## src/rtl/control_sequencer.sv

```systemverilog
// -----------------------------------------------------------------------------
// control_sequencer
//   Hardwired control unit for a simple bus-based CPU datapath. It walks the
//   fetch cycle (T0..T2), then one instruction-specific execute sequence
//   (EXEC3..EXEC7), and returns to T0. A halt instruction or a Stop request
//   in T0 parks the block in HALT until clear.
//
// Ports
//   clock      in   system clock, all state changes on the rising edge
//   clear      in   synchronous active-high reset
//   IR[31:0]   in   instruction register; IR[31:27] is the opcode
//   Stop       in   halt request, honoured only while in T0
//   PCout .. ADD    out  datapath strobes, active high
//   Run        out  high while sequencing (T0..EXEC7)
//   Illegal    out  high for the EXEC3 cycle of an undefined opcode
//   State[4:0] out  current state encoding, debug only
//
// Every output is registered and computed from the state being entered, so
// each strobe is stable for the whole state cycle and never glitches.
// -----------------------------------------------------------------------------
module control_sequencer (
  input  logic        clock,
  input  logic        clear,
  input  logic [31:0] IR,
  input  logic        Stop,
  output logic        PCout,
  output logic        PCin,
  output logic        IncPC,
  output logic        MARin,
  output logic        MAR_clear,
  output logic        Read,
  output logic        MD_read,
  output logic        MDRin,
  output logic        MDRout,
  output logic        IRin,
  output logic        Yin,
  output logic        Zlowin,
  output logic        Zlowout,
  output logic        Gra,
  output logic        Grb,
  output logic        Grc,
  output logic        Rin,
  output logic        Rout,
  output logic        BAout,
  output logic        Csignout,
  output logic        ADD,
  output logic        Run,
  output logic        Illegal,
  output logic [4:0]  State
);

  typedef enum logic [4:0] {
    ST_RESET = 5'd0,
    ST_T0    = 5'd1,
    ST_T1    = 5'd2,
    ST_T2    = 5'd3,
    ST_EXEC3 = 5'd4,
    ST_EXEC4 = 5'd5,
    ST_EXEC5 = 5'd6,
    ST_EXEC6 = 5'd7,
    ST_EXEC7 = 5'd8,
    ST_HALT  = 5'd9
  } state_t;

  // Instruction class remembered for the whole execute sequence, so the
  // datapath is free to change IR once it has been sampled.
  typedef enum logic [2:0] {
    OP_LDI,
    OP_LD,
    OP_ADD,
    OP_JR,
    OP_NOP,
    OP_ILL
  } op_t;

  localparam logic [4:0] OPC_LD   = 5'b00000;
  localparam logic [4:0] OPC_LDI  = 5'b00001;
  localparam logic [4:0] OPC_ADD  = 5'b00011;
  localparam logic [4:0] OPC_JR   = 5'b10100;
  localparam logic [4:0] OPC_NOP  = 5'b11010;
  localparam logic [4:0] OPC_HALT = 5'b11011;

  // Bit positions inside the packed output vector.
  localparam int B_PCOUT     = 0;
  localparam int B_PCIN      = 1;
  localparam int B_INCPC     = 2;
  localparam int B_MARIN     = 3;
  localparam int B_MAR_CLEAR = 4;
  localparam int B_READ      = 5;
  localparam int B_MD_READ   = 6;
  localparam int B_MDRIN     = 7;
  localparam int B_MDROUT    = 8;
  localparam int B_IRIN      = 9;
  localparam int B_YIN       = 10;
  localparam int B_ZLOWIN    = 11;
  localparam int B_ZLOWOUT   = 12;
  localparam int B_GRA       = 13;
  localparam int B_GRB       = 14;
  localparam int B_GRC       = 15;
  localparam int B_RIN       = 16;
  localparam int B_ROUT      = 17;
  localparam int B_BAOUT     = 18;
  localparam int B_CSIGNOUT  = 19;
  localparam int B_ADD       = 20;
  localparam int B_RUN       = 21;
  localparam int B_ILLEGAL   = 22;
  localparam int N_OUT       = 23;

  state_t             r_state;
  op_t                r_op;
  logic [N_OUT-1:0]   r_out;

  state_t             w_state_next;
  op_t                w_op_next;
  logic [4:0]         w_opcode;
  logic               w_ir_unused;

  assign w_opcode    = IR[31:27];
  assign w_ir_unused = ^IR[26:0];

  function automatic op_t classify(input logic [4:0] opc);
    op_t c;
    case (opc)
      OPC_LD:  c = OP_LD;
      OPC_LDI: c = OP_LDI;
      OPC_ADD: c = OP_ADD;
      OPC_JR:  c = OP_JR;
      OPC_NOP: c = OP_NOP;
      default: c = OP_ILL;
    endcase
    return c;
  endfunction

  // Output pattern for a given state / instruction class.
  function automatic logic [N_OUT-1:0] decode_outputs(input state_t s, input op_t op);
    logic [N_OUT-1:0] v;
    v = '0;
    case (s)
      ST_RESET: v[B_MAR_CLEAR] = 1'b1;
      ST_T0: begin
        v[B_RUN]    = 1'b1;
        v[B_PCOUT]  = 1'b1;
        v[B_MARIN]  = 1'b1;
        v[B_INCPC]  = 1'b1;
        v[B_ZLOWIN] = 1'b1;
      end
      ST_T1: begin
        v[B_RUN]     = 1'b1;
        v[B_ZLOWOUT] = 1'b1;
        v[B_PCIN]    = 1'b1;
        v[B_READ]    = 1'b1;
        v[B_MD_READ] = 1'b1;
        v[B_MDRIN]   = 1'b1;
      end
      ST_T2: begin
        v[B_RUN]    = 1'b1;
        v[B_MDROUT] = 1'b1;
        v[B_IRIN]   = 1'b1;
      end
      ST_EXEC3: begin
        v[B_RUN] = 1'b1;
        case (op)
          OP_LDI, OP_LD: begin
            v[B_GRB]   = 1'b1;
            v[B_BAOUT] = 1'b1;
            v[B_YIN]   = 1'b1;
          end
          OP_ADD: begin
            v[B_GRB]  = 1'b1;
            v[B_ROUT] = 1'b1;
            v[B_YIN]  = 1'b1;
          end
          OP_JR: begin
            v[B_GRA]  = 1'b1;
            v[B_ROUT] = 1'b1;
            v[B_PCIN] = 1'b1;
          end
          OP_ILL:  v[B_ILLEGAL] = 1'b1;
          default: ;  // nop: idle cycle
        endcase
      end
      ST_EXEC4: begin
        v[B_RUN] = 1'b1;
        if (op == OP_ADD) begin
          v[B_GRC]    = 1'b1;
          v[B_ROUT]   = 1'b1;
          v[B_ADD]    = 1'b1;
          v[B_ZLOWIN] = 1'b1;
        end else begin
          v[B_CSIGNOUT] = 1'b1;
          v[B_ADD]      = 1'b1;
          v[B_ZLOWIN]   = 1'b1;
        end
      end
      ST_EXEC5: begin
        v[B_RUN]     = 1'b1;
        v[B_ZLOWOUT] = 1'b1;
        if (op == OP_LD) begin
          v[B_MARIN] = 1'b1;   // effective address goes to MAR
        end else begin
          v[B_GRA] = 1'b1;
          v[B_RIN] = 1'b1;
        end
      end
      ST_EXEC6: begin
        v[B_RUN]     = 1'b1;
        v[B_READ]    = 1'b1;
        v[B_MD_READ] = 1'b1;
        v[B_MDRIN]   = 1'b1;
      end
      ST_EXEC7: begin
        v[B_RUN]    = 1'b1;
        v[B_MDROUT] = 1'b1;
        v[B_GRA]    = 1'b1;
        v[B_RIN]    = 1'b1;
      end
      default: ;  // HALT: everything low
    endcase
    return v;
  endfunction

  // Next-state logic. The opcode is sampled on the edge that leaves T2,
  // i.e. the instruction must be present on IR by the end of T2.
  always_comb begin
    w_state_next = r_state;
    w_op_next    = r_op;
    case (r_state)
      ST_RESET: w_state_next = ST_T0;
      ST_T0:    w_state_next = Stop ? ST_HALT : ST_T1;
      ST_T1:    w_state_next = ST_T2;
      ST_T2: begin
        if (w_opcode == OPC_HALT) begin
          w_state_next = ST_HALT;
        end else begin
          w_state_next = ST_EXEC3;
          w_op_next    = classify(w_opcode);
        end
      end
      ST_EXEC3: begin
        if (r_op == OP_LDI || r_op == OP_LD || r_op == OP_ADD)
          w_state_next = ST_EXEC4;
        else
          w_state_next = ST_T0;
      end
      ST_EXEC4: w_state_next = ST_EXEC5;
      ST_EXEC5: w_state_next = (r_op == OP_LD) ? ST_EXEC6 : ST_T0;
      ST_EXEC6: w_state_next = ST_EXEC7;
      ST_EXEC7: w_state_next = ST_T0;
      ST_HALT:  w_state_next = ST_HALT;
      default:  w_state_next = ST_RESET;
    endcase
  end

  // Single state register; outputs are registered alongside it from the
  // state being entered so they line up exactly with the state cycle.
  always_ff @(posedge clock) begin
    if (clear) begin
      r_state <= ST_RESET;
      r_op    <= OP_NOP;
      r_out   <= decode_outputs(ST_RESET, OP_NOP);
    end else begin
      r_state <= w_state_next;
      r_op    <= w_op_next;
      r_out   <= decode_outputs(w_state_next, w_op_next);
    end
  end

  assign PCout     = r_out[B_PCOUT];
  assign PCin      = r_out[B_PCIN];
  assign IncPC     = r_out[B_INCPC];
  assign MARin     = r_out[B_MARIN];
  assign MAR_clear = r_out[B_MAR_CLEAR];
  assign Read      = r_out[B_READ];
  assign MD_read   = r_out[B_MD_READ];
  assign MDRin     = r_out[B_MDRIN];
  assign MDRout    = r_out[B_MDROUT];
  assign IRin      = r_out[B_IRIN];
  assign Yin       = r_out[B_YIN];
  assign Zlowin    = r_out[B_ZLOWIN];
  assign Zlowout   = r_out[B_ZLOWOUT];
  assign Gra       = r_out[B_GRA];
  assign Grb       = r_out[B_GRB];
  assign Grc       = r_out[B_GRC];
  assign Rin       = r_out[B_RIN];
  assign Rout      = r_out[B_ROUT];
  assign BAout     = r_out[B_BAOUT];
  assign Csignout  = r_out[B_CSIGNOUT];
  assign ADD       = r_out[B_ADD];
  assign Run       = r_out[B_RUN];
  assign Illegal   = r_out[B_ILLEGAL];
  assign State     = r_state;

endmodule

```

## config.mk

```make
export PLATFORM = ihp-sg13g2
export DESIGN_NAME = control_sequencer
export DESIGN_NICKNAME = d
export VERILOG_FILES = /design/src/rtl/control_sequencer.sv
export SDC_FILE = /design/constraint.sdc
export NUM_CORES = 1
export LEC_CHECK = 0
export BUFFER_PORTS_ARGS = -buffer_cell sg13g2_buf_2
export CORE_ASPECT_RATIO = 0.9
export CORE_UTILIZATION = 31
export DETAILED_ROUTE_END_ITERATION = 16
export PLACE_DENSITY = 0.67
export REMOVE_ABC_BUFFERS = 1
export SETUP_SLACK_MARGIN = 0.2
export SLEW_MARGIN = 20
export SYNTH_ARGS = -nofsm -noshare
export SYNTH_HDL_FRONTEND = slang
export SYNTH_SLANG_ARGS = --single-unit
```

## constraint.sdc

```tcl
create_clock -name clock -period 1.6 [get_ports clock]
set_input_delay 0 -clock clock [delete_from_list [all_inputs] [get_ports clock]]
set_output_delay 0 -clock clock [all_outputs]
set_load 0.05 [all_outputs]
```

==> results of run 1 <==
[kinds of logic (layout without fill, tap and decap cells)]
kind of cell	after synthesis	after routing	share of synthesized area
AOI/OAI and AO/OA	28	28	0.1169
xor gates and xnor gates	1	1	0.006117
buffers and inverters	20	57	0.09099
DFF	26	26	0.5367
muxes	1	1	0.008410
other	2	27	0.006117
and+or+nand+nor	63	63	0.2347
[per-layer routing]
| metal | track usage | share of wire | vias up |
|---|---|---|---|
| Metal2 | 0.09515 | 0.54 | 427 |
| Metal5 | 0 | 0 | - |
| Metal1 | - | - | 574 |
| Metal3 | 0.06205 | 0.45 | 10 |
| Metal4 | 0 | 0.0082 | 0 |
[layout make-up]
cell class,instances,area [um^2]
inverters,9,48.99
fillers,482,4436
tie cells,27,196.0
repair buffers,41,368.3
clock inverters,2,10.89
multi-input cells,93,870.9
clock buffers,5,72.58
flip-flops and latches,26,1274
[timing repair]
action,in CTS,in global routing
setup buffers,0,1
hold buffers,1,0
hold endpoints to repair,2,0
setup endpoints to repair,0,3
resized for setup,0,1
[synthesized netlist by cell type, drive strengths merged, types with 2 or more instances]
library cell  count
nand2b            3
nand3b            2
a21oi            11
inv               9
dfrbpq           26
a221oi            2
nor2b            11
nand2            10
o21ai             9
nand4             2
or2               4
a22oi             5
nor2             18
and3              2
nor3              3
and2              7
buf              11
[power groups by stage]
stage / clock network (mW) / logic, mW / registers (mW)
final: 0.254 / 0.163 / 0.912
after CTS: 0.267 / 0.162 / 0.912
after global placement: 0 / 0.159 / 0.923
after floorplan: 0 / 0.0600 / 0.973
after global routing: 0.290 / 0.178 / 0.912
after detailed placement: 0 / 0.160 / 0.924
[per-stage QoR]
step	hold WS, ps	power, mW	util
floorplan	52.72	1.033	-
global placement	157.5	1.082	0.3755
detailed placement	155.0	1.084	0.3755
CTS	47.14	1.340	0.3892
global route	58.43	1.380	0.3904
finish	51.49	1.329	0.3904
[sequential cells by signal, indices dropped and copies added, names as in the netlist]
| signal | flops |
|---|---|
| r_out | 19 |
| r_op | 3 |
| State | 4 |
[worst min-delay path, stage by stage]
cell,delay (ps)
buf_2,70
nor2_1,50
nor2_1,50
[final timing paths]
check | to | slack (ps) | cells after the start
hold / removal | r_out[18] | 50 | 3
setup / recovery | r_out[17] | 310 | 6
hold reg to reg | r_out[9] | 370 | 3
setup reg to reg | r_out[17] | 310 | 6
==> out/metrics.yaml, run 1 <==
metal2_length_um: 2178
synth.cell_area_um2: 2373
h-tree-depth: 2
setup.worst_path.end_class: "flop"
maxCapViolations: 0
rows: 21
pwr-share-comb: 0.122
avgSynthCellArea_um2: 16.83
routed_wl_um: 4041
place.gp.congestion: 0.4852
stdcell_count: 203
portBuffers: 34
num_vias: 1011
ioPinCount: 63
wl_metal3_um: 1829
drc: 0
num_tap_cells: 0
start_kind: "flop"
crit_fanout: 7
power_density_nw_per_um2: 467.6
track_usage: 0.03841
drive_gt1_frac: 0.2266
grt_max_degree: 9
worst_pin_slew_ps: 213.0
fp.dieArea_um2: 15010
ir_drop_uv: 2593
setup_violations: 0
fp.dieW_um: 127.2
switchingPower_uw: 253.6
clock_sinks: 26
cts_made_buffers: 5
yosys.area.top_type_share: 0.5367
yosys-top-cells-area: "dfrbpq_1 (54%), nor2_1 (5.5%), a21oi_1 (4.2%)"
final_common_cell: "buf_2"
ctsRootBufferMaster: "buf_4"
finClkSkew_ps: 10.34
yosysTopAreaCell: "dfrbpq_1"
synth-seq-cells: 26
startpoint: "State[1]"
ys_types: 28
cellLeakagePower_nw: 285.9
post-dp-hpwl_um: 3221
worstSetupPathType: "reg -> reg"
p_clk_frac: 0.191
grt-ovfl-total: 0
grt_pass1_vias: 1048
crit_buf_inv: 0
seq_area_frac_synth: 0.5367
final_area_um2: 2841
nets: 238
layout_common_cells: "buf_2 (34), dfrbpq_1 (26), tiehi (26)"
finalSetupTns_ps: 0
n_antenna_cell: 0
ys.flop_type: "dfrbpq_1"
timing.rr.start: "State[1]"
tritoncts: "done"
intPower_mw: 1.075
rsz0062_at_grt: "no"
dpl_cell_area_um2: 2732
seqPwrFrac: 0.686
drt_iter0_drc: 72
crit_family: "simple AND/OR/NAND/NOR gates"
grt_pass1_wl_um: 6350
crit_chain: "nor2b_2 > nand2_2 > nor2_1 > a22oi_1 > or3_1 > a221oi_1"
antenna_left: 0
worst_slack_ps: 309.5
dpl_worst_slack_ps: 248.9
viasPerCell: 4.980
wl_per_cell_um: 19.91
firstDrtPassIters: 4
finalMaxSlewViolations: 0
fmax_mhz: 774.9
fin_crit_ps: 1290
cp_data_arrival_time_ps: 1350
drv_fanout: 0
slowest_stage: "dfrbpq_1"
relSlewSlack: 0.9151
die_y_um: 118.0
min_path_type: "in -> reg"
outcome: "complete, no violations"
required_ps: 1660
hp-start: "IR[30]"
placed_cells: 194
p_sw_frac: 0.1908
clk_pin_slew_ps: 50
finalCritPeriodShare: 0.8065
insertion_delay_ps: 200
clockBufferDepth: 2
syn_inst: 141
hold_viol: 0
grt_antenna_before_repair: 0
initial_core_util: 0.3261
area_growth_pct: 19.72
coreArea_um2: 7278
dr_wl_metal4_um: 33
yosys_warnings: 1
critical_path.max_stage_delay_ps: 250
No activity file was read; power rests on OpenSTA's default activity.
==> run 2, diff against run 1 <==
Clock period 1.6 ns to 1.2 ns, I/O delays scaled along.
==> out/metrics.yaml, run 2 (same netlist as run 1, synthesis figures left out) <==
outcome: "complete, no violations"
maxCapViolations: 0  # unchanged
r2r_slack_ps: 90  # -220 ps
rows: 21  # unchanged
power_density_nw_per_um2: 590.9  # +26%
cts_made_buffers: 5  # unchanged
post-dp-hpwl_um: 3212  # -0.27%
insertion_delay_ps: 190  # about the same
place.gp.congestion: 0.4850  # about the same
num_tap_cells: 0  # unchanged
grt_antenna_before_repair: 0  # unchanged
fin_crit_ps: 1111  # -179.8 ps
dpl_cell_area_um2: 2776  # +1.6%
rsz0062_at_grt: "yes"
wl_per_cell_um: 18.95  # -4.8%
crit_fanout: 5  # -2
coreArea_um2: 7278  # unchanged
grt-ovfl-total: 0  # unchanged
layout_common_cells: "buf_2 (40), tiehi (26), dfrbpq_1 (25)"
finalSetupTns_ps: 0  # unchanged
setup.worst_path.end_class: "flop"
r2r_end: "r_out[17]"
die_y_um: 118.0  # unchanged
placed_cells: 200  # +3.1%
initial_core_util: 0.3261  # unchanged
grt_pass1_vias: 1125  # +7.3%
n_antenna_cell: 0  # unchanged
worst_slack_ps: 89.30  # -220.2 ps
firstDrtPassIters: 4  # unchanged
grt_pass1_wl_um: 6508  # +2.5%
routed_wl_um: 4225  # +4.6%
nets: 258  # +8.4%
min_path_type: "in -> reg"
clk_pin_slew_ps: 50  # about the same
regMostFlops: "r_out"
finalCritPeriodShare: 0.9256  # +0.1190
required_ps: 1240  # -420 ps
antenna_left: 0  # unchanged
cellLeakagePower_nw: 278.0  # -2.8%
final_common_cell: "buf_2"
num-fill-cells: 458  # -5.0%
hp-start: "Stop"
largest_register_ffs: 19  # unchanged
fp.dieW_um: 127.2  # unchanged
crit_end: "r_out[17]"
worst_pin_slew_ps: 200.9  # -12.06 ps
ctsRootBufferMaster: "buf_4"
fp.dieArea_um2: 15010  # unchanged
start_kind: "flop"
r2r.worst_path.cells: 7  # +1
worstSetupPathType: "reg -> reg"
holdWs_ps: 55.39  # +3.898 ps
startpoint: "State[0]"
final_util: 0.4174  # +0.02693
relSlewSlack: 0.9199  # +0.004810
hold_viol: 0  # unchanged
cp_data_arrival_time_ps: 1160  # -190 ps
clockBufferDepth: 2  # unchanged
num_vias: 1118  # +11%
drc: 0  # unchanged
drt_iter0_drc: 72  # unchanged
stdcell_count: 223  # +9.9%
finClkSkew_ps: 4.292  # -6.046 ps
track_usage: 0.03896  # +0.0005478
drv_fanout: 0  # unchanged
grt_max_degree: 9  # unchanged
final_area_um2: 3037  # +6.9%
clock_sinks: 26  # unchanged
dpl_worst_slack_ps: 32.12  # -216.8 ps
setup_violations: 0  # unchanged
ir_drop_uv: 6184  # +140%
seqCellArea_um2: 1276  # +0.14%
finalMaxSlewViolations: 0  # unchanged
area_growth_pct: 27.98
drive_gt1_frac: 0.2780  # +0.05143
timing.rr.start: "State[0]"
tritoncts: "done"
viasPerCell: 5.013  # +0.67%
ioPinCount: 63  # unchanged
portBuffers: 34  # unchanged
h-tree-depth: 2  # unchanged
fmax_mhz: 900.3  # +16%
power_mw: 1.795  # +35%
multi_input_area_um2: 907.2  # +4.2%
min_path_cells: 3  # unchanged
## run 2: cell count changes in the layout (fill, tap and decap cells not counted), sizes merged
cell | before | now
buf | 45 | 65
## run 2: what timing repair did
action	in CTS	in global routing
setup buffers	9	6
endpoints found under the hold margin	2	0
hold buffers	1	0
pin swaps	14	6
endpoints found under the setup margin	14	16
resized for setup	12	4
## run 2: cell type report
| type | count | area share |
|---|---|---|
| repair buffers | 61 | 0.1726 |
| clock buffers | 5 | 0.02389 |
| flip-flops and latches | 26 | 0.4200 |
| inverters | 9 | 0.01673 |
| clock inverters | 2 | 0.003584 |
| tie cells | 27 | 0.06452 |
| multi-input cells | 93 | 0.2987 |
## run 2: report_power, final
group	internal, mW	switching [mW]
clock network	0.159	0.173
registers	1.20	0.00810
logic	0.0869	0.162
total	1.45	0.344
## run 2: worst max-delay path: stages, from the launching register on
cell	delay (ps)
dfrbpq_1	180
nor2b_2	90
nand2_2	60
or2_1	100
buf_2	90
a22oi_1	80
or3_1	200
a221oi_1	170
## run 2: how the worst min path moves through the flow
| stage | slack, ps | end |
|---|---|---|
| 3_5_place_dp | 200 | r_op[0] |
| 2_1_floorplan | 50 | State[2] |
| 4_1_cts | 50 | r_out[1] |
| 5_1_grt | 70 | r_out[1] |
| 3_3_place_gp | 200 | r_op[0] |
| 6_report | 60 | r_out[1] |
## run 2: metal layers
metal	wire, um	up-vias	global-route usage
Metal1	-	618	-
Metal4	152	0	0.0006260
Metal5	0	-	0
Metal3	1800	28	0.06325
Metal2	2272	472	0.09546
==> run 3, diff against run 2 <==
Clock period 1.2 ns to 1.15 ns, I/O delays scaled along.
==> out/metrics.yaml, run 3 (same netlist as run 1, synthesis figures left out) <==
outcome: "complete, no violations"
num_tap_cells: 0  # unchanged
ioPinCount: 63  # unchanged
timing.rr.start: "State[1]"
viasPerCell: 4.903  # -2.2%
drive_gt1_frac: 0.3053  # +0.02728
routed_wl_um: 4405  # +4.3%
n_antenna_cell: 0  # unchanged
finalSetupTns_ps: 0  # unchanged
initial_core_util: 0.3261  # unchanged
area_growth_pct: 30.12
drv_fanout: 0  # unchanged
wl_per_cell_um: 19.49  # +2.9%
power_density_nw_per_um2: 609.1  # +3.1%
firstDrtPassIters: 3  # -1
dr_wl_metal4_um: 56  # -63%
required_ps: 1210  # -30 ps
cp_data_arrival_time_ps: 1160  # about the same
regMostFlops: "r_out"
drc: 0  # unchanged
dpl_cell_area_um2: 2821  # +1.6%
grt_max_degree: 9  # unchanged
rsz0062_at_grt: "yes"
nets: 261  # +1.2%
fp.dieW_um: 127.2  # unchanged
drt_iter0_drc: 68  # -5.6%
setup.worst_path.end_class: "flop"
worst_slack_ps: 48.29  # -41.01 ps
crit_fanout: 3  # -2
num_vias: 1108  # -0.89%
insertion_delay_ps: 190  # about the same
rows: 21  # unchanged
start_kind: "flop"
layout_common_cells: "buf_2 (39), tiehi (26), dfrbpq_1 (23)"
worstSetupPathType: "reg -> reg"
tritoncts: "done"
setup_violations: 0  # unchanged
startpoint: "State[1]"
h-tree-depth: 2  # unchanged
track_usage: 0.04095  # +0.001986
worst_pin_slew_ps: 189.1  # -11.81 ps
relSlewSlack: 0.9246  # +0.004708
grt-ovfl-total: 0  # unchanged
grt_antenna_before_repair: 0  # unchanged
fp.dieArea_um2: 15010  # unchanged
multi_input_area_um2: 918.1  # +1.2%
grt_pass1_wl_um: 6861  # +5.4%
portBuffers: 34  # unchanged
metal2_length_um: 2461  # +8.3%
hold_viol: 0  # unchanged
cts_made_buffers: 5  # unchanged
ir_drop_uv: 3374  # -45%
fmax_mhz: 907.7  # +0.82%
fin_crit_ps: 1102  # -8.992 ps
antenna_left: 0  # unchanged
die_y_um: 118.0  # unchanged
power_mw: 1.881  # +4.8%
min_path_type: "in -> reg"
final_util: 0.4243  # +0.006981
dpl_worst_slack_ps: 40.08  # +7.966 ps
final_common_cell: "buf_2"
crit_family: "compound AO/OA/AOI/OAI gates"
finalMaxSlewViolations: 0  # unchanged
place.gp.congestion: 0.4851  # about the same
stdcell_count: 226  # +1.3%
maxCapViolations: 0  # unchanged
critical_path.max_stage_delay_ps: 200  # about the same
placed_cells: 206  # +3.0%
clk_pin_slew_ps: 50  # about the same
clockBufferDepth: 2  # unchanged
ctsRootBufferMaster: "buf_4"
grt_pass1_vias: 1206  # +7.2%
crit_buf_inv: 2  # +1
finalCritPeriodShare: 0.9580  # +0.03242
wl_metal3_um: 1888  # +4.9%
finClkSkew_ps: 5.438  # +1.146 ps
slowest_stage: "a221oi_1"
clock_sinks: 26  # unchanged
holdWs_ps: 61.48  # +6.087 ps
final_area_um2: 3088  # +1.7%
largest_register_ffs: 19  # unchanged
crit_chain: "nor2b_2 > buf_2 > mux2_2 > a221oi_1 > nand3b_1 > buf_4 > o21ai_1"
hp-start: "Stop"
post-dp-hpwl_um: 3317  # +3.3%
seqCellArea_um2: 1279  # +0.28%
num-fill-cells: 475  # +3.7%
cellLeakagePower_nw: 271.7  # -2.3%
coreArea_um2: 7278  # unchanged
-- run 3: changes by cell type in the layout (fill, tap and decap cells not counted), sizes merged --
cell,before,now
buf,65,68
-- run 3: path summary, 6_finish.rpt --
check | slack, ps | cells after the start | to
hold / removal | 60 | 3 | r_out[7]
setup / recovery | 50 | 7 | r_out[3]
hold reg to reg | 430 | 3 | r_out[15]
setup reg to reg | 50 | 7 | r_out[3]
-- run 3: layout make-up --
type | instances | area share
sequential | 26 | 0.4142
tie | 27 | 0.06345
timing repair buffer | 64 | 0.1810
clock inverter | 2 | 0.003525
clock buffer | 5 | 0.02350
inverter | 9 | 0.01704
multi-input combinational | 93 | 0.2973
-- run 3: routing by layer --
layer | up-vias | part of all wire | GRT usage
Metal1 | 627 | - | -
Metal2 | 470 | 0.56 | 0.09953
Metal3 | 11 | 0.43 | 0.06712
Metal4 | 0 | 0.013 | 0.0006260
Metal5 | - | 0 | 0
-- run 3: timing repair --
item,4_1_cts,5_1_grt
setup endpoints to repair,14,21
gates resized for setup,13,10
hold buffers,1,0
hold endpoints to repair,2,0
setup buffers,10,2
pin swaps,14,2
-- run 3: report_power, final --
| group | switching [mW] | total (mW) | internal (mW) |
|---|---|---|---|
| Combinational | 0.172 | 0.267 | 0.0957 |
| Clock | 0.181 | 0.347 | 0.166 |
| Sequential | 0.00894 | 1.27 | 1.26 |
| Total | 0.361 | 1.88 | 1.52 |
-- run 3: worst min-delay path, delay by kind of cell --
family	cells	cell delay (ps)
compound gates	1	60
simple gates	1	90
buf+inv	1	70
